`config.mk`:
```
export PLATFORM = ihp-sg13g2
export DESIGN_NAME = pulse_gate_scheduler_flat
export DESIGN_NICKNAME = d
export VERILOG_FILES = /design/src/rtl/pulse_gate_scheduler_if.sv /design/src/rtl/pulse_gate_scheduler.sv /design/src/flat_wrapper.sv
export SDC_FILE = /design/constraint.sdc
export NUM_CORES = 1
export LEC_CHECK = 0
export BUFFER_PORTS_ARGS = -buffer_cell sg13g2_buf_2
export CORE_MARGIN = 20
export CORE_UTILIZATION = 50
export CTS_CLUSTER_DIAMETER = 60
export DETAILED_ROUTE_END_ITERATION = 6
export GPL_TIMING_DRIVEN = 0
export PLACE_DENSITY = 0.75
export RECOVER_POWER = 100
export SLEW_MARGIN = 0
export SYNTH_ARGS = -nofsm -noshare
export SYNTH_HDL_FRONTEND = slang
export SYNTH_SLANG_ARGS = --single-unit
```
`constraint.sdc`:
```
create_clock -name clk_in -period 2.05 [get_ports clk_in]
set_clock_uncertainty 0.1 [all_clocks]
set_input_delay 0.41 -clock clk_in [delete_from_list [all_inputs] [get_ports clk_in]]
set_output_delay 0.41 -clock clk_in [all_outputs]
set_load 0.01 [all_outputs]
```
`src/rtl/pulse_gate_scheduler_if.sv`:
```
// Result port of pulse_gate_scheduler: one {channel, count, overflow} record per gate window.
interface pulse_gate_scheduler_if #(parameter int CNT_W = 16) ();
    // valid/ready: a record transfers on any clk_in edge where res_valid_out and res_ready_in
    // are both high; the producer holds valid high and the payload stable until that edge.
    logic             res_valid_out;
    logic             res_ready_in;
    logic [1:0]       res_chan_out;
    logic [CNT_W-1:0] res_count_out;
    logic             res_ovf_out;

    modport master (
        output res_valid_out, res_chan_out, res_count_out, res_ovf_out,
        input  res_ready_in
    );

    modport slave (
        input  res_valid_out, res_chan_out, res_count_out, res_ovf_out,
        output res_ready_in
    );
endinterface

```
`src/rtl/pulse_gate_scheduler.sv`:
```
// Round-robin gated edge counter shared by 4 pulse inputs; publishes one result per window.
// Optional macro PULSE_SYNC_EN inserts a 2-flop synchronizer in front of the edge detector.
module pulse_gate_scheduler #(
    parameter int GATE_CYCLES = 200_000_000,
    parameter int CNT_W       = 16
) (
    input  logic                   clk_in,
    input  logic                   rst_in,
    input  logic                   start_in,
    input  logic                   stop_in,
    input  logic [3:0]             chan_mask_in,
    input  logic [3:0]             pulse_in,
    output logic                   busy_out,
    output logic [1:0]             dbg_state_out,
    pulse_gate_scheduler_if.master res
);

    typedef enum logic [1:0] {
        S_IDLE    = 2'd0,
        S_ARM     = 2'd1,
        S_GATE    = 2'd2,
        S_PUBLISH = 2'd3
    } state_t;

    localparam int               TMR_W    = $clog2(GATE_CYCLES);
    localparam logic [TMR_W-1:0] TMR_LAST = TMR_W'(GATE_CYCLES - 1);
    localparam logic [CNT_W-1:0] CNT_MAX  = '1;

    state_t           state_q, state_d;
    logic             accept;
    logic [3:0]       pulse_s;
    logic [3:0]       prev_q;
    logic [3:0]       edge_det;
    logic [3:0]       mask_q;
    logic [1:0]       last_ch_q;
    logic [1:0]       cur_ch_q;
    logic [CNT_W-1:0] count_q;
    logic             ovf_q;
    logic [TMR_W-1:0] timer_q;
    logic             stop_pend_q;

`ifdef PULSE_SYNC_EN
    logic [3:0] sync1_q, sync2_q;

    always_ff @(posedge clk_in) begin
        if (rst_in) begin
            sync1_q <= 4'b0;
            sync2_q <= 4'b0;
        end else begin
            sync1_q <= pulse_in;
            sync2_q <= sync1_q;
        end
    end

    assign pulse_s = sync2_q;
`else
    assign pulse_s = pulse_in;
`endif

    assign edge_det = pulse_s & ~prev_q;

    // Search starts just after the last published channel, so a lone channel picks itself again.
    function automatic logic [1:0] next_chan(input logic [3:0] mask, input logic [1:0] last);
        logic [1:0] pick;
        logic [1:0] idx;
        logic       found;
        pick  = last;
        found = 1'b0;
        for (int k = 1; k <= 4; k++) begin
            idx = last + 2'(k);
            if (!found && mask[idx]) begin
                pick  = idx;
                found = 1'b1;
            end
        end
        return pick;
    endfunction

    always_ff @(posedge clk_in) begin
        if (rst_in) begin
            state_q <= S_IDLE;
        end else begin
            state_q <= state_d;
        end
    end

    always_comb begin
        state_d           = state_q;
        accept            = 1'b0;
        busy_out          = (state_q != S_IDLE);
        dbg_state_out     = state_q;
        res.res_valid_out = (state_q == S_PUBLISH);
        res.res_chan_out  = cur_ch_q;
        res.res_count_out = count_q;
        res.res_ovf_out   = ovf_q;
        case (state_q)
            S_IDLE: begin
                if (start_in && (|chan_mask_in)) state_d = S_ARM;
            end
            S_ARM: begin
                state_d = S_GATE;
            end
            S_GATE: begin
                if (timer_q == TMR_LAST) state_d = S_PUBLISH;
            end
            S_PUBLISH: begin
                if (res.res_ready_in) begin
                    accept  = 1'b1;
                    // A stop arriving on the accepting cycle still ends the scan here.
                    state_d = (stop_pend_q || stop_in) ? S_IDLE : S_ARM;
                end
            end
            default: state_d = S_IDLE;
        endcase
    end

    always_ff @(posedge clk_in) begin
        if (rst_in) begin
            prev_q      <= 4'b0;
            mask_q      <= 4'b0;
            last_ch_q   <= 2'd3;
            cur_ch_q    <= 2'd0;
            count_q     <= '0;
            ovf_q       <= 1'b0;
            timer_q     <= '0;
            stop_pend_q <= 1'b0;
        end else begin
            prev_q <= pulse_s;
            case (state_q)
                S_IDLE: begin
                    if (start_in && (|chan_mask_in)) mask_q <= chan_mask_in;
                end
                S_ARM: begin
                    cur_ch_q <= next_chan(mask_q, last_ch_q);
                    count_q  <= '0;
                    ovf_q    <= 1'b0;
                    timer_q  <= '0;
                end
                S_GATE: begin
                    timer_q <= timer_q + TMR_W'(1);
                    if (edge_det[cur_ch_q]) begin
                        if (count_q == CNT_MAX) ovf_q <= 1'b1;
                        else                    count_q <= count_q + CNT_W'(1);
                    end
                end
                S_PUBLISH: begin
                    if (accept) last_ch_q <= cur_ch_q;
                end
                default: ;
            endcase
            if (state_q != S_IDLE && state_d == S_IDLE) stop_pend_q <= 1'b0;
            else if (state_q != S_IDLE && stop_in)      stop_pend_q <= 1'b1;
        end
    end

endmodule
```
`src/flat_wrapper.sv`:
```
// flat-port wrapper written by rule: the top's interface ports become plain ports
module pulse_gate_scheduler_flat 
#(
    parameter int GATE_CYCLES = 200_000_000,
    parameter int CNT_W       = 16
)
  (clk_in, rst_in, start_in, stop_in, chan_mask_in, pulse_in, busy_out, dbg_state_out, res_res_valid_out, res_res_chan_out, res_res_count_out, res_res_ovf_out, res_res_ready_in);
  pulse_gate_scheduler_if #(.CNT_W(CNT_W)) res_i ();
  input  logic clk_in;
  input  logic rst_in;
  input  logic start_in;
  input  logic stop_in;
  input  logic [3:0] chan_mask_in;
  input  logic [3:0] pulse_in;
  output logic busy_out;
  output logic [1:0] dbg_state_out;
  output wire logic [$bits(res_i.res_valid_out)-1:0] res_res_valid_out;
  output wire logic [$bits(res_i.res_chan_out)-1:0] res_res_chan_out;
  output wire logic [$bits(res_i.res_count_out)-1:0] res_res_count_out;
  output wire logic [$bits(res_i.res_ovf_out)-1:0] res_res_ovf_out;
  input wire logic [$bits(res_i.res_ready_in)-1:0] res_res_ready_in;
  assign res_res_valid_out = res_i.res_valid_out;
  assign res_res_chan_out = res_i.res_chan_out;
  assign res_res_count_out = res_i.res_count_out;
  assign res_res_ovf_out = res_i.res_ovf_out;
  assign res_i.res_ready_in = res_res_ready_in;
  pulse_gate_scheduler #(.GATE_CYCLES(GATE_CYCLES), .CNT_W(CNT_W)) u_core (.clk_in(clk_in), .rst_in(rst_in), .start_in(start_in), .stop_in(stop_in), .chan_mask_in(chan_mask_in), .pulse_in(pulse_in), .busy_out(busy_out), .dbg_state_out(dbg_state_out), .res(res_i));
endmodule
```
==> Word-level counts from Yosys, hierarchy flattened <==
Index checks and enable logic that the tools add are counted.
{ "classes": {"n_mux": 37, "n_addsub": 5, "reduce_logical": 20, "order_cmp": 5, "bitwise": 2, "n_eq_ne": 8} }
{ "ops": {"columns": ["operator", "n"], "rows": [
  ["$pmux W28 S2", 1],
  ["$mux W16", 2],
  ["$pmux W16 S2", 1],
  ["$add A28 B1 Y28 const B", 1],
  ["$eq A28 B28 Y1 const B", 1],
  ["$mux W1", 19],
  ["$add A16 B1 Y16 const B", 1],
  ["$eq A16 B16 Y1 const B", 1],
  ["$lt A2 B3 Y1 const B", 5],
  ["$mux W2", 7],
  ["$bmux W1 S2", 5],
  ["$pmux W2 S4", 1],
  ["$logic_and A1 B1 Y1", 6],
  ["$reduce_and A3 Y1", 2],
  ["$add A2 B2 Y2 const B", 2],
  ["$and A4 B4 Y4", 1],
  ["$eq A2 B2 Y1 const B", 2],
  ["$logic_not A2 Y1", 2],
  ["$ne A2 B1 Y1 const B", 2],
  ["$not A4 Y4", 1],
  ["$reduce_and A2 Y1", 2],
  ["$reduce_bool A2 Y1", 2],
  ["$reduce_or A4 Y1", 1],
  ["$logic_not A1 Y1", 3],
  ["6 further kinds", 6]
]} }
{ "totals": {"regBits": 60, "wordCells": 86, "out_inout_bits": 23} }

==> Logic depth before layout (Yosys ltp) <==
Gate-level depths: netlist (run 1).
{ "depth": {"depth_word": 19, "mapped_depth": 8, "ltp_nobuf": 5} }

==> Least setup slack after synthesis (run 1) <==
OpenSTA, ideal clock, no wires.
{ "synth_path": {"path_type": "input to register", "start": "in pulse_in[3]", "end": "reg u_core.count_q[4] (netlist: u_core.res.res_count_out[4])", "path_buffers": 1, "setup_ns": 0.119, "stages": 6, "setup_slack_ns": 0.543, "arrival_ns": 1.288, "t_required_ns": 1.831, "cell_sequence": "nand2b_1 > mux4_1 > buf_1 > nor3_2 > mux2_1 > a21o_1"} }
{ "synth_between": {"elab_chain_cells": 5} }
{ "synth_rtl": {"columns": ["item", "line", "source"], "rows": [
  ["from (decl)", "flat_wrapper.sv:14", "input logic [3:0] pulse_in;"],
  ["$and A4 B4 Y4", "pulse_gate_scheduler.sv:60", "assign edge_det = pulse_s & ~prev_q;"],
  ["$bmux W1 S2", "pulse_gate_scheduler.sv:141", "if (edge_det[cur_ch_q]) begin"],
  ["$mux W1 (not written as such)", "pulse_gate_scheduler.sv:141", null],
  ["$ne A2 B1 Y1 (no source line)", null, null],
  ["$reduce_and A3 Y1 (no source line)", null, null],
  ["to (signal assigned)", "pulse_gate_scheduler.sv:143", "else count_q <= count_q + CNT_W'(1);"],
  ["to (decl)", "pulse_gate_scheduler.sv:37", "logic [CNT_W-1:0] count_q;"]
]} }
No other way between the ends. The select of a mux whose other input is x is not followed.
A chain may end at the register's enable or synchronous reset.

==> Worst setup path after layout (run 1) <==
{ "layout_path": {"start": "reg u_core.count_q[1] (netlist: u_core.res.res_count_out[1])", "end": "reg u_core.count_q[6] (netlist: u_core.res.res_count_out[6])"} }
{ "layout_between": {"elab_chain_cells": 4, "elab_cells_between_ends": 7, "classes_between": "1 x add/sub; 2 x eq/ne; 3 x mux; 1 x reduce/logical"} }
{ "layout_rtl": {"columns": ["item", "line", "source"], "rows": [
  ["$add A16 B1 Y16", "pulse_gate_scheduler.sv:143", null],
  ["$mux W16", "pulse_gate_scheduler.sv:142", "if (count_q == CNT_MAX) ovf_q <= 1'b1;"],
  ["$mux W16", "pulse_gate_scheduler.sv:141", null],
  ["$pmux W16 S2", "pulse_gate_scheduler.sv:129", "case (state_q)"]
]} }
Several ways; a longest one is shown, not always the timed one. The select of a mux whose other input is x is not followed.

==> results of run 1 <==
[final cells by class]
| cell class | instances | area share [%] |
|---|---|---|
| tie cells | 60 | 5.416 |
| inverters | 15 | 1.038 |
| repair buffers | 55 | 5.236 |
| plain buffers | 41 | 5.687 |
| clock buffers | 17 | 4.875 |
| flip-flops and latches | 60 | 36.56 |
| clock inverters | 4 | 0.2708 |
| multi-input cells | 324 | 40.92 |
[power by group through the flow]
| stage | Sequential, mW | Clock [mW] | Combinational (mW) |
|---|---|---|---|
| finish | 1.61 | 0.935 | 0.175 |
| global route | 1.61 | 0.998 | 0.193 |
| CTS | 1.61 | 0.949 | 0.179 |
| detailed placement | 1.63 | 0 | 0.179 |
| global placement | 1.63 | 0 | 0.162 |
| floorplan | 1.63 | 0 | 0.110 |
[registers in the layout, indices dropped and copies added (netlist names)]
name / cells
u_core.timer_q: 28
u_core.res.res_count_out: 16
u_core.mask_q: 4
u_core.prev_q: 4
u_core.dbg_state_out: 2
u_core.last_ch_q: 2
u_core.res.res_chan_out: 2
u_core.res.res_ovf_out: 1
u_core.stop_pend_q: 1
[synth_stat cells]
| library cell | number |
|---|---|
| dfrbpq_1 | 60 |
| nand2_1 | 45 |
| nor2_1 | 32 |
| nand3_1 | 30 |
| nand4_1 | 30 |
| buf_1 | 25 |
| a21oi_1 | 23 |
| mux2_1 | 19 |
| nor3_1 | 19 |
| o21ai_1 | 19 |
| inv_1 | 15 |
| nand2b_1 | 13 |
| nor4_1 | 13 |
| nor2b_1 | 12 |
| and2_1 | 10 |
| and3_1 | 8 |
| or2_1 | 8 |
| a21o_1 | 7 |
| a22oi_1 | 7 |
| and4_1 | 7 |
| buf_8 | 7 |
| buf_2 | 5 |
| a221oi_1 | 4 |
| nand3b_1 | 4 |
| buf_4 | 3 |
| nor4_2 | 3 |
| or3_1 | 2 |
| or3_2 | 2 |
| or4_1 | 2 |
| a21oi_2 | 1 |
| buf_16 | 1 |
| mux4_1 | 1 |
| nand2b_2 | 1 |
| nor3_2 | 1 |
| tiehi | 1 |
| xor2_1 | 1 |
[per-stage QoR]
| stage | instances | utilization (%) | setup slack (ns) | cell area (um2) | hold slack, ns |
|---|---|---|---|---|---|
| floorplan | 500 | - | 0.5425 | 7249 | 0.1688 |
| global placement | 534 | 57.37 | 0.3180 | 7557 | 0.1825 |
| detailed placement | 555 | 58.53 | 0.09100 | 7709 | 0.1843 |
| CTS | 576 | 61.67 | 0.08099 | 8123 | 0.1274 |
| global route | 576 | 61.03 | 0.03041 | 8040 | 0.1107 |
| finish | 576 | 61.03 | 0.1067 | 8040 | 0.1376 |
[how the worst max path moves through the flow]
stage | slack (ns) | startpoint | endpoint | depth (start not counted)
2_1_floorplan | 0.54 | pulse_in[3] | u_core.res.res_count_out[4] | 6
5_1_grt | 0.03 | u_core.res.res_count_out[0] | u_core.res.res_count_out[6] | 10
4_1_cts | 0.08 | u_core.dbg_state_out[1] | res_res_valid_out | 5
3_3_place_gp | 0.32 | pulse_in[1] | u_core.res.res_count_out[4] | 7
3_5_place_dp | 0.09 | u_core.dbg_state_out[1] | u_core.timer_q[7] | 11
6_report | 0.11 | u_core.res.res_count_out[1] | u_core.res.res_count_out[6] | 10
[routing by layer]
| layer | vias to the layer above | part of all wire, % | track usage, % |
|---|---|---|---|
| Metal1 | 1827 | - | - |
| Metal2 | 1567 | 49 | 20.55 |
| Metal3 | 161 | 43 | 12.11 |
| Metal4 | 6 | 7.5 | 0.7190 |
| Metal5 | - | 0.13 | 0 |
[worst max-delay path: cells and delay by family, from the launching register on]
family / cells / cell delay, ns
buffers and inverters: 5 / 0.65
AND/OR/NAND/NOR: 3 / 0.56
AO/OA/AOI/OAI: 2 / 0.28
flip-flops: 1 / 0.20
[cells by family (layout without fill, tap and decap cells)]
group	after synthesis	after routing
xor gates and xnor gates	1	1
buffers and inverters	56	132
DFF	60	60
other	1	60
and+or+nand+nor	242	242
AOI/OAI and AO/OA	61	61
muxes	20	20
==> results.cfg, run 1 <==
[run_status]
status = finished with violations
violations = fanout limit

[drt]
wl_metal2_um = 6985
vias_per_cell = 6.182
metal3_length_um = 6103
drtPass1Iterations = 5
routed_wl_um = 14170
route.vias.total = 3561
antenna_left = 0
drt-initial-drc-count = 243
wl_per_cell_um = 24.61
drc = 0
dr_wl_metal4_um = 1065

[logic_synthesis]
synth_comb_area_leader = simple AND/OR/NAND/NOR gates
synth-compound-area-share_pct = 9.068
synth_xor_area_share_pct = 0.2128
synthTopCellsByArea = dfrbpq_1 (43%), mux2_1 (5.1%), nand2_1 (4.8%)
synth_cells = 441
synth_mux_area_share_pct = 5.613
yosysUniqueCellTypes = 36
ys_ff_latch = 60
synth.avg_cell_area_um2 = 15.47
synth_top_area_share_pct = 43.10
synth_seq_area_share_pct = 43.10
ys_warn_count = 1
synth_simple_gate_area_share_pct = 33.65
yosysTopAreaCell = dfrbpq_1
synth_area_um2 = 6820

[place]
port_buffers = 34
place_congestion = 0.5195
post-dp-hpwl_um = 10870

[critical_path]
cp_slowest_cell = buf_1
critPathMaxFanout = 8
reg2reg_to = u_core.res.res_count_out[6]
cp.arrival_ns = 2.02
worstPathCellList = buf_8 > nand4_1 > nor4_2 > buf_1 > or3_1 > buf_8 > buf_16 > buf_1 > a21oi_1 > a221oi_1
crit_type = flip-flop to flip-flop
r2r_start = u_core.res.res_count_out[1]
critPathLaunchType = flip-flop
end_kind = flip-flop
worstRegToRegCells = 10
r2r_setup_slack_ns = 0.11
max_stage_delay_ns = 0.22
cp.required_ns = 2.13

[floorplanning]
dieArea_um2 = 24580
tapCellCount = 0
rows = 30
start_util_pct = 51.78
die_h_um = 156.8
fp.dieW_um = 156.8
pin_count = 36
core_region_area_um2 = 13170

[worst_hold_path]
hold_start = pulse_in[2]
hold_end = u_core.prev_q[2]
hold_path.class = input port to flip-flop
hold_depth = 2

[sta]
fin_crit_ns = 1.943
rsz0062_at_grt = no
setup_tns_ns = 0
final_max_slew_viol_count = 0
maxSlewHeadroom_pct = 73.63
drv_fanout = 1
setup_viol = 0
max_freq_mhz = 514.6
hold_violations = 0
tightest_slew_ns = 0.6613
final.period_utilization_pct = 94.80

[job]
maxCapViolations = 0

[cells_and_area]
seq_area_um2 = 2939
synthToLayoutAreaGrowth_pct = 17.88
layout_common_cells = buf_1 (73), dfrbpq_1 (60), tiehi (60)
multi_input_area_um2 = 3290
diodes = 0
fin_nets = 587
mostFrequentLayoutCell = buf_1
fillers = 726
drive_gt1_share_pct = 7.986

[power_and_ir_drop]
peakVddDrop_uv = 6939
cellPowerDensity_nw_per_um2 = 338.4
power_frac_comb_pct = 6.4
netSwitchingFraction_pct = 17.17
p_switching_mw = 0.4671
p_leak_nw = 355.2
power.share.clock_pct = 34.4
power_frac_seq_pct = 59.2
intPower_mw = 2.253
finalPower_mw = 2.721

[clock_tree]
cts_buffers = 17
clock_latency_ns = 0.33
cts_hold_buffers = 0
htreeDepth = 4
cts_buffer_depth = 2
cts.reportedPaths.clkPinSlew_ns = 0.03
cts_setup_buffers = 0
root_buffer = buf_4
ctsResizeCount = 0
cts_tree = built
clock_sinks = 60

[global_route]
antenna_found_initial = 0
grt_pass1_wl_um = 22150
grt_remaining_overflow = 0
grt_pass1_vias = 3481
grt_use_total_pct = 8.070
grt_max_degree = 17
No activity file was read; power rests on OpenSTA's default activity.
==> run 2: changes to the inputs <==
--- a/config.mk
+++ b/config.mk
@@ -10,7 +10,6 @@
 export CORE_UTILIZATION = 50
 export CTS_CLUSTER_DIAMETER = 60
 export DETAILED_ROUTE_END_ITERATION = 6
-export GPL_TIMING_DRIVEN = 0
 export PLACE_DENSITY = 0.75
 export RECOVER_POWER = 100
 export SLEW_MARGIN = 0
==> results.cfg, run 2 (synthesis results as in run 1) <==
[run_status]
status = finished with violations
violations = fanout limit

[worst_hold_path]
hold_end = u_core.prev_q[2]
hold_depth = 2
hold_start = pulse_in[2]
hold_path.class = input port to flip-flop

[cells_and_area]
stdcell_area_um2 = 7639
fillers = 746
final_util_pct = 57.99
layout.cells.non_filler = 545
top_register = u_core.timer_q
synthToLayoutAreaGrowth_pct = 12.00
multi_input_area_um2 = 3277
fin_nets = 556
layout_common_cells = dfrbpq_1 (60), tiehi (60), buf_1 (54)
largest_reg_flops = 28
seq_area_um2 = 2939
diodes = 0
drive_gt1_share_pct = 5.872

[drt]
wl_per_cell_um = 22.93
drt-initial-drc-count = 268
route.vias.total = 3379
routed_wl_um = 12500
antenna_left = 0
drtPass1Iterations = 5
vias_per_cell = 6.200
drc = 0

[floorplanning]
die_h_um = 156.8
rows = 30
pin_count = 36
tapCellCount = 0
start_util_pct = 51.78
core_region_area_um2 = 13170
fp.dieW_um = 156.8
dieArea_um2 = 24580

[clock_tree]
cts.reportedPaths.clkPinSlew_ns = 0.03
htreeDepth = 4
cts_tree = built
clock_latency_ns = 0.34
cts_buffers = 17
ctsResizeCount = 0
cts_buffer_depth = 2
cts_hold_buffers = 0
clock_sinks = 60
root_buffer = buf_4
cts_setup_buffers = 0

[global_route]
grt_pass1_vias = 3286
grt_pass1_wl_um = 19990
grt_use_total_pct = 7.182
grt_remaining_overflow = 0
antenna_found_initial = 0
grt_max_degree = 17

[critical_path]
cp.arrival_ns = 1.86
reg2reg_to = u_core.timer_q[12]
r2r_start = u_core.timer_q[0]
r2r_setup_slack_ns = 0.30
crit_type = flip-flop to flip-flop
worstRegToRegCells = 5
critPathMaxFanout = 8
end_kind = flip-flop
critPathLaunchType = flip-flop
cp.required_ns = 2.15

[place]
port_buffers = 35
place_congestion = 0.5216
dpl.cell_count = 524
placed_area_um2 = 7303
post-dp-hpwl_um = 9490

[sta]
final.period_utilization_pct = 85.48
fin_crit_ns = 1.752
setup_viol = 0
hold_violations = 0
maxSlewHeadroom_pct = 79.93
rsz0062_at_grt = no
drv_fanout = 1
tightest_slew_ns = 0.5031
setup_tns_ns = 0
final_max_slew_viol_count = 0
max_freq_mhz = 570.7

[job]
maxCapViolations = 0

[power_and_ir_drop]
cellPowerDensity_nw_per_um2 = 352.7
peakVddDrop_uv = 7188
p_leak_nw = 371.8
==> run 2: area by class of cell <==
cell class	count	share of cell area (%)
Multi-Input combinational cell	324	42.90
Tie cell	60	5.701
Clock inverter	4	0.2850
Clock buffer	17	5.131
Sequential cell	60	38.48
Timing Repair Buffer	65	6.437
Inverter	15	1.069
==> run 2: per-stage QoR <==
stage | setup slack (ns) | hold WS (ns) | total power, mW
global placement | 0.3943 | 0.1812 | 1.771
detailed placement | 0.3464 | 0.1902 | 1.777
finish | 0.2977 | 0.1341 | 2.694
global route | 0.1048 | 0.1058 | 2.786
floorplan | 0.5425 | 0.1688 | 1.736
CTS | 0.3055 | 0.1191 | 2.718
==> run 2: worst max path at each step <==
| stage | from | endpoint |
|---|---|---|
| after floorplan | pulse_in[3] | u_core.res.res_count_out[4] |
| after global placement | pulse_in[1] | u_core.res.res_count_out[12] |
| after detailed placement | pulse_in[3] | u_core.res.res_count_out[12] |
| after CTS | u_core.dbg_state_out[1] | busy_out |
| after global routing | u_core.timer_q[0] | u_core.timer_q[12] |
| final | u_core.timer_q[0] | u_core.timer_q[12] |
==> run 2: report_power, final <==
group          switching (mW)  internal [mW]
Clock                   0.342          0.593
Sequential             0.0141           1.60
Combinational          0.0973         0.0451
==> run 2: critical path: stages (launching register included) <==
cell	delay [ns]
dfrbpq_1	0.25
nand4_1	0.34
nor4_1	0.50
nand4_1	0.22
or2_1	0.14
a21oi_1	0.08
==> run 2: per-layer routing <==
metal	part of all wire [%]	wire, um	vias to the layer above	global-route usage [%]
Metal1	-	-	1764	-
Metal2	52	6545	1501	18.22
Metal3	44	5521	112	11.32
Metal4	3.4	427	2	0
Metal5	0.040	5	-	0
==> run 3: changes to the inputs <==
==> constraint.sdc (replaced) <==
create_clock -name clk_in -period 2.05 [get_ports clk_in]
set_clock_uncertainty 0.1 [all_clocks]
set_input_delay 0.3075 -clock clk_in [delete_from_list [all_inputs] [get_ports clk_in]]
set_output_delay 0.3075 -clock clk_in [all_outputs]
set_load 0.01 [all_outputs]
==> results.cfg, run 3 (synthesis results as in run 1) <==
[run_status]
status = finished with violations
violations = fanout limit

[place]
place_congestion = 0.5219
port_buffers = 35
post-dp-hpwl_um = 9452

[global_route]
grt_remaining_overflow = 0
grt_max_degree = 17
grt_use_total_pct = 7.252
use_metal2_pct = 18.85
antenna_found_initial = 0
use_metal3_pct = 11.09
metal4_usage_pct = 0
top_usage_layer = Metal2
grt_pass1_wl_um = 20150
grt_pass1_vias = 3302

[drt]
wl_per_cell_um = 22.82
drt-initial-drc-count = 226
drc = 0
drtPass1Iterations = 4
route.vias.total = 3355
antenna_left = 0
routed_wl_um = 12530
vias_per_cell = 6.111

[floorplanning]
dieArea_um2 = 24580
fp.dieW_um = 156.8
rows = 30
start_util_pct = 51.78
die_h_um = 156.8
core_region_area_um2 = 13170
pin_count = 36
tapCellCount = 0

[clock_tree]
cts.reportedPaths.clkPinSlew_ns = 0.03
htreeDepth = 4
clock_sinks = 60
cts_hold_buffers = 0
cts_tree = built
root_buffer = buf_4
clock_latency_ns = 0.34
cts_buffers = 17
cts_buffer_depth = 2
cts_setup_buffers = 0
ctsResizeCount = 0

[cells_and_area]
drive_gt1_share_pct = 5.829
fillers = 733
top_register = u_core.timer_q
final_util_pct = 58.42
fin_nets = 560
largest_reg_flops = 28
synthToLayoutAreaGrowth_pct = 12.82
diodes = 0
seq_area_um2 = 2939
multi_input_area_um2 = 3277
layout_common_cells = dfrbpq_1 (60), tiehi (60), buf_1 (55)

[critical_path]
end_kind = flip-flop
r2r_setup_slack_ns = 0.28
setup.worst_path.start = pulse_in[1]
crit_type = input port to flip-flop
critPathLaunchType = input port
worstRegToRegCells = 5
critPathMaxFanout = 7
r2r_start = u_core.timer_q[0]
cp.arrival_ns = 1.94
reg2reg_to = u_core.timer_q[19]
cp.required_ns = 2.17
crit_end = u_core.res.res_count_out[4]

[power_and_ir_drop]
intPower_mw = 2.244
netSwitchingFraction_pct = 16.78
peakVddDrop_uv = 3118
cellPowerDensity_nw_per_um2 = 350.5
power_frac_comb_pct = 5.5
p_leak_nw = 373.2
finalPower_mw = 2.697
power_frac_seq_pct = 59.9
p_switching_mw = 0.4527
power.share.clock_pct = 34.6

[sta]
fin_crit_ns = 1.815
rsz0062_at_grt = no
setup_viol = 0
drv_fanout = 1
final_max_slew_viol_count = 0
tightest_slew_ns = 0.5231
hold_violations = 0
max_freq_mhz = 550.9
setup_tns_ns = 0
final.period_utilization_pct = 88.55
maxSlewHeadroom_pct = 79.14

[worst_hold_path]
hold_path.class = input port to flip-flop

[job]
maxCapViolations = 0
==> run 3: cell types whose count changed in the layout (fill, tap and decap cells not counted) <==
| cell | change |
|---|---|
| nand2b_2 | -1 |
| buf_1 | +1 |
| a21oi_2 | +1 |
| nand2b_1 | +1 |
| a21oi_1 | -1 |
| dlygate4sd3_1 | +3 |
==> run 3: worst min-delay path by stage <==
stage / startpoint / end / slack (ns) / cells past startpoint
after detailed placement: u_core.res.res_ovf_out / u_core.res.res_ovf_out / 0.19 / 2
after CTS: pulse_in[1] / u_core.prev_q[1] / 0.02 / 2
after global routing: pulse_in[3] / u_core.prev_q[3] / 0.005 / 2
after floorplan: u_core.timer_q[8] / u_core.timer_q[8] / 0.17 / 2
after global placement: u_core.timer_q[8] / u_core.timer_q[8] / 0.18 / 2
final: pulse_in[3] / u_core.prev_q[3] / 0.04 / 2
==> run 3: metal layers <==
metal / wire length (um) / vias to the layer above / share of wire (%)
Metal5: 0 / - / 0
Metal4: 463 / 0 / 3.7
Metal3: 5482 / 109 / 44
Metal2: 6583 / 1483 / 53
Metal1: - / 1763 / -
==> run 3: through the flow <==
stage | setup WS (ns) | hold WS, ns | std cells | cell area, um2
finish | 0.2346 | 0.03685 | 549 | 7695
floorplan | 0.5593 | 0.1688 | 500 | 7249
CTS | 0.3136 | 0.01950 | 546 | 7744
detailed placement | 0.4183 | 0.1929 | 525 | 7330
global route | 0.1573 | 0.004656 | 549 | 7695
global placement | 0.4601 | 0.1792 | 525 | 7330
==> run 3: layout make-up <==
cell class / instances / share of cell area, %
inverters: 15 / 1.061
multi-input cells: 324 / 42.58
tie cells: 60 / 5.659
clock inverters: 4 / 0.2830
repair buffers: 69 / 7.121
clock buffers: 17 / 5.093
flip-flops and latches: 60 / 38.20
==> run 3: critical path: stages <==
cell           delay (ns)
dlygate4sd3_1        0.34
buf_1                0.07
nand2b_1             0.06
mux4_1               0.28
buf_1                0.15
nor3_1               0.36
mux2_1               0.24
a21o_1               0.11
==> run 3: power groups by stage <==
stage / combinational [mW] / clock [mW] / sequential (mW)
global route: 0.167 / 1.01 / 1.61
detailed placement: 0.151 / 0 / 1.63
floorplan: 0.110 / 0 / 1.63
finish: 0.149 / 0.933 / 1.61
CTS: 0.151 / 0.954 / 1.61
global placement: 0.147 / 0 / 1.63
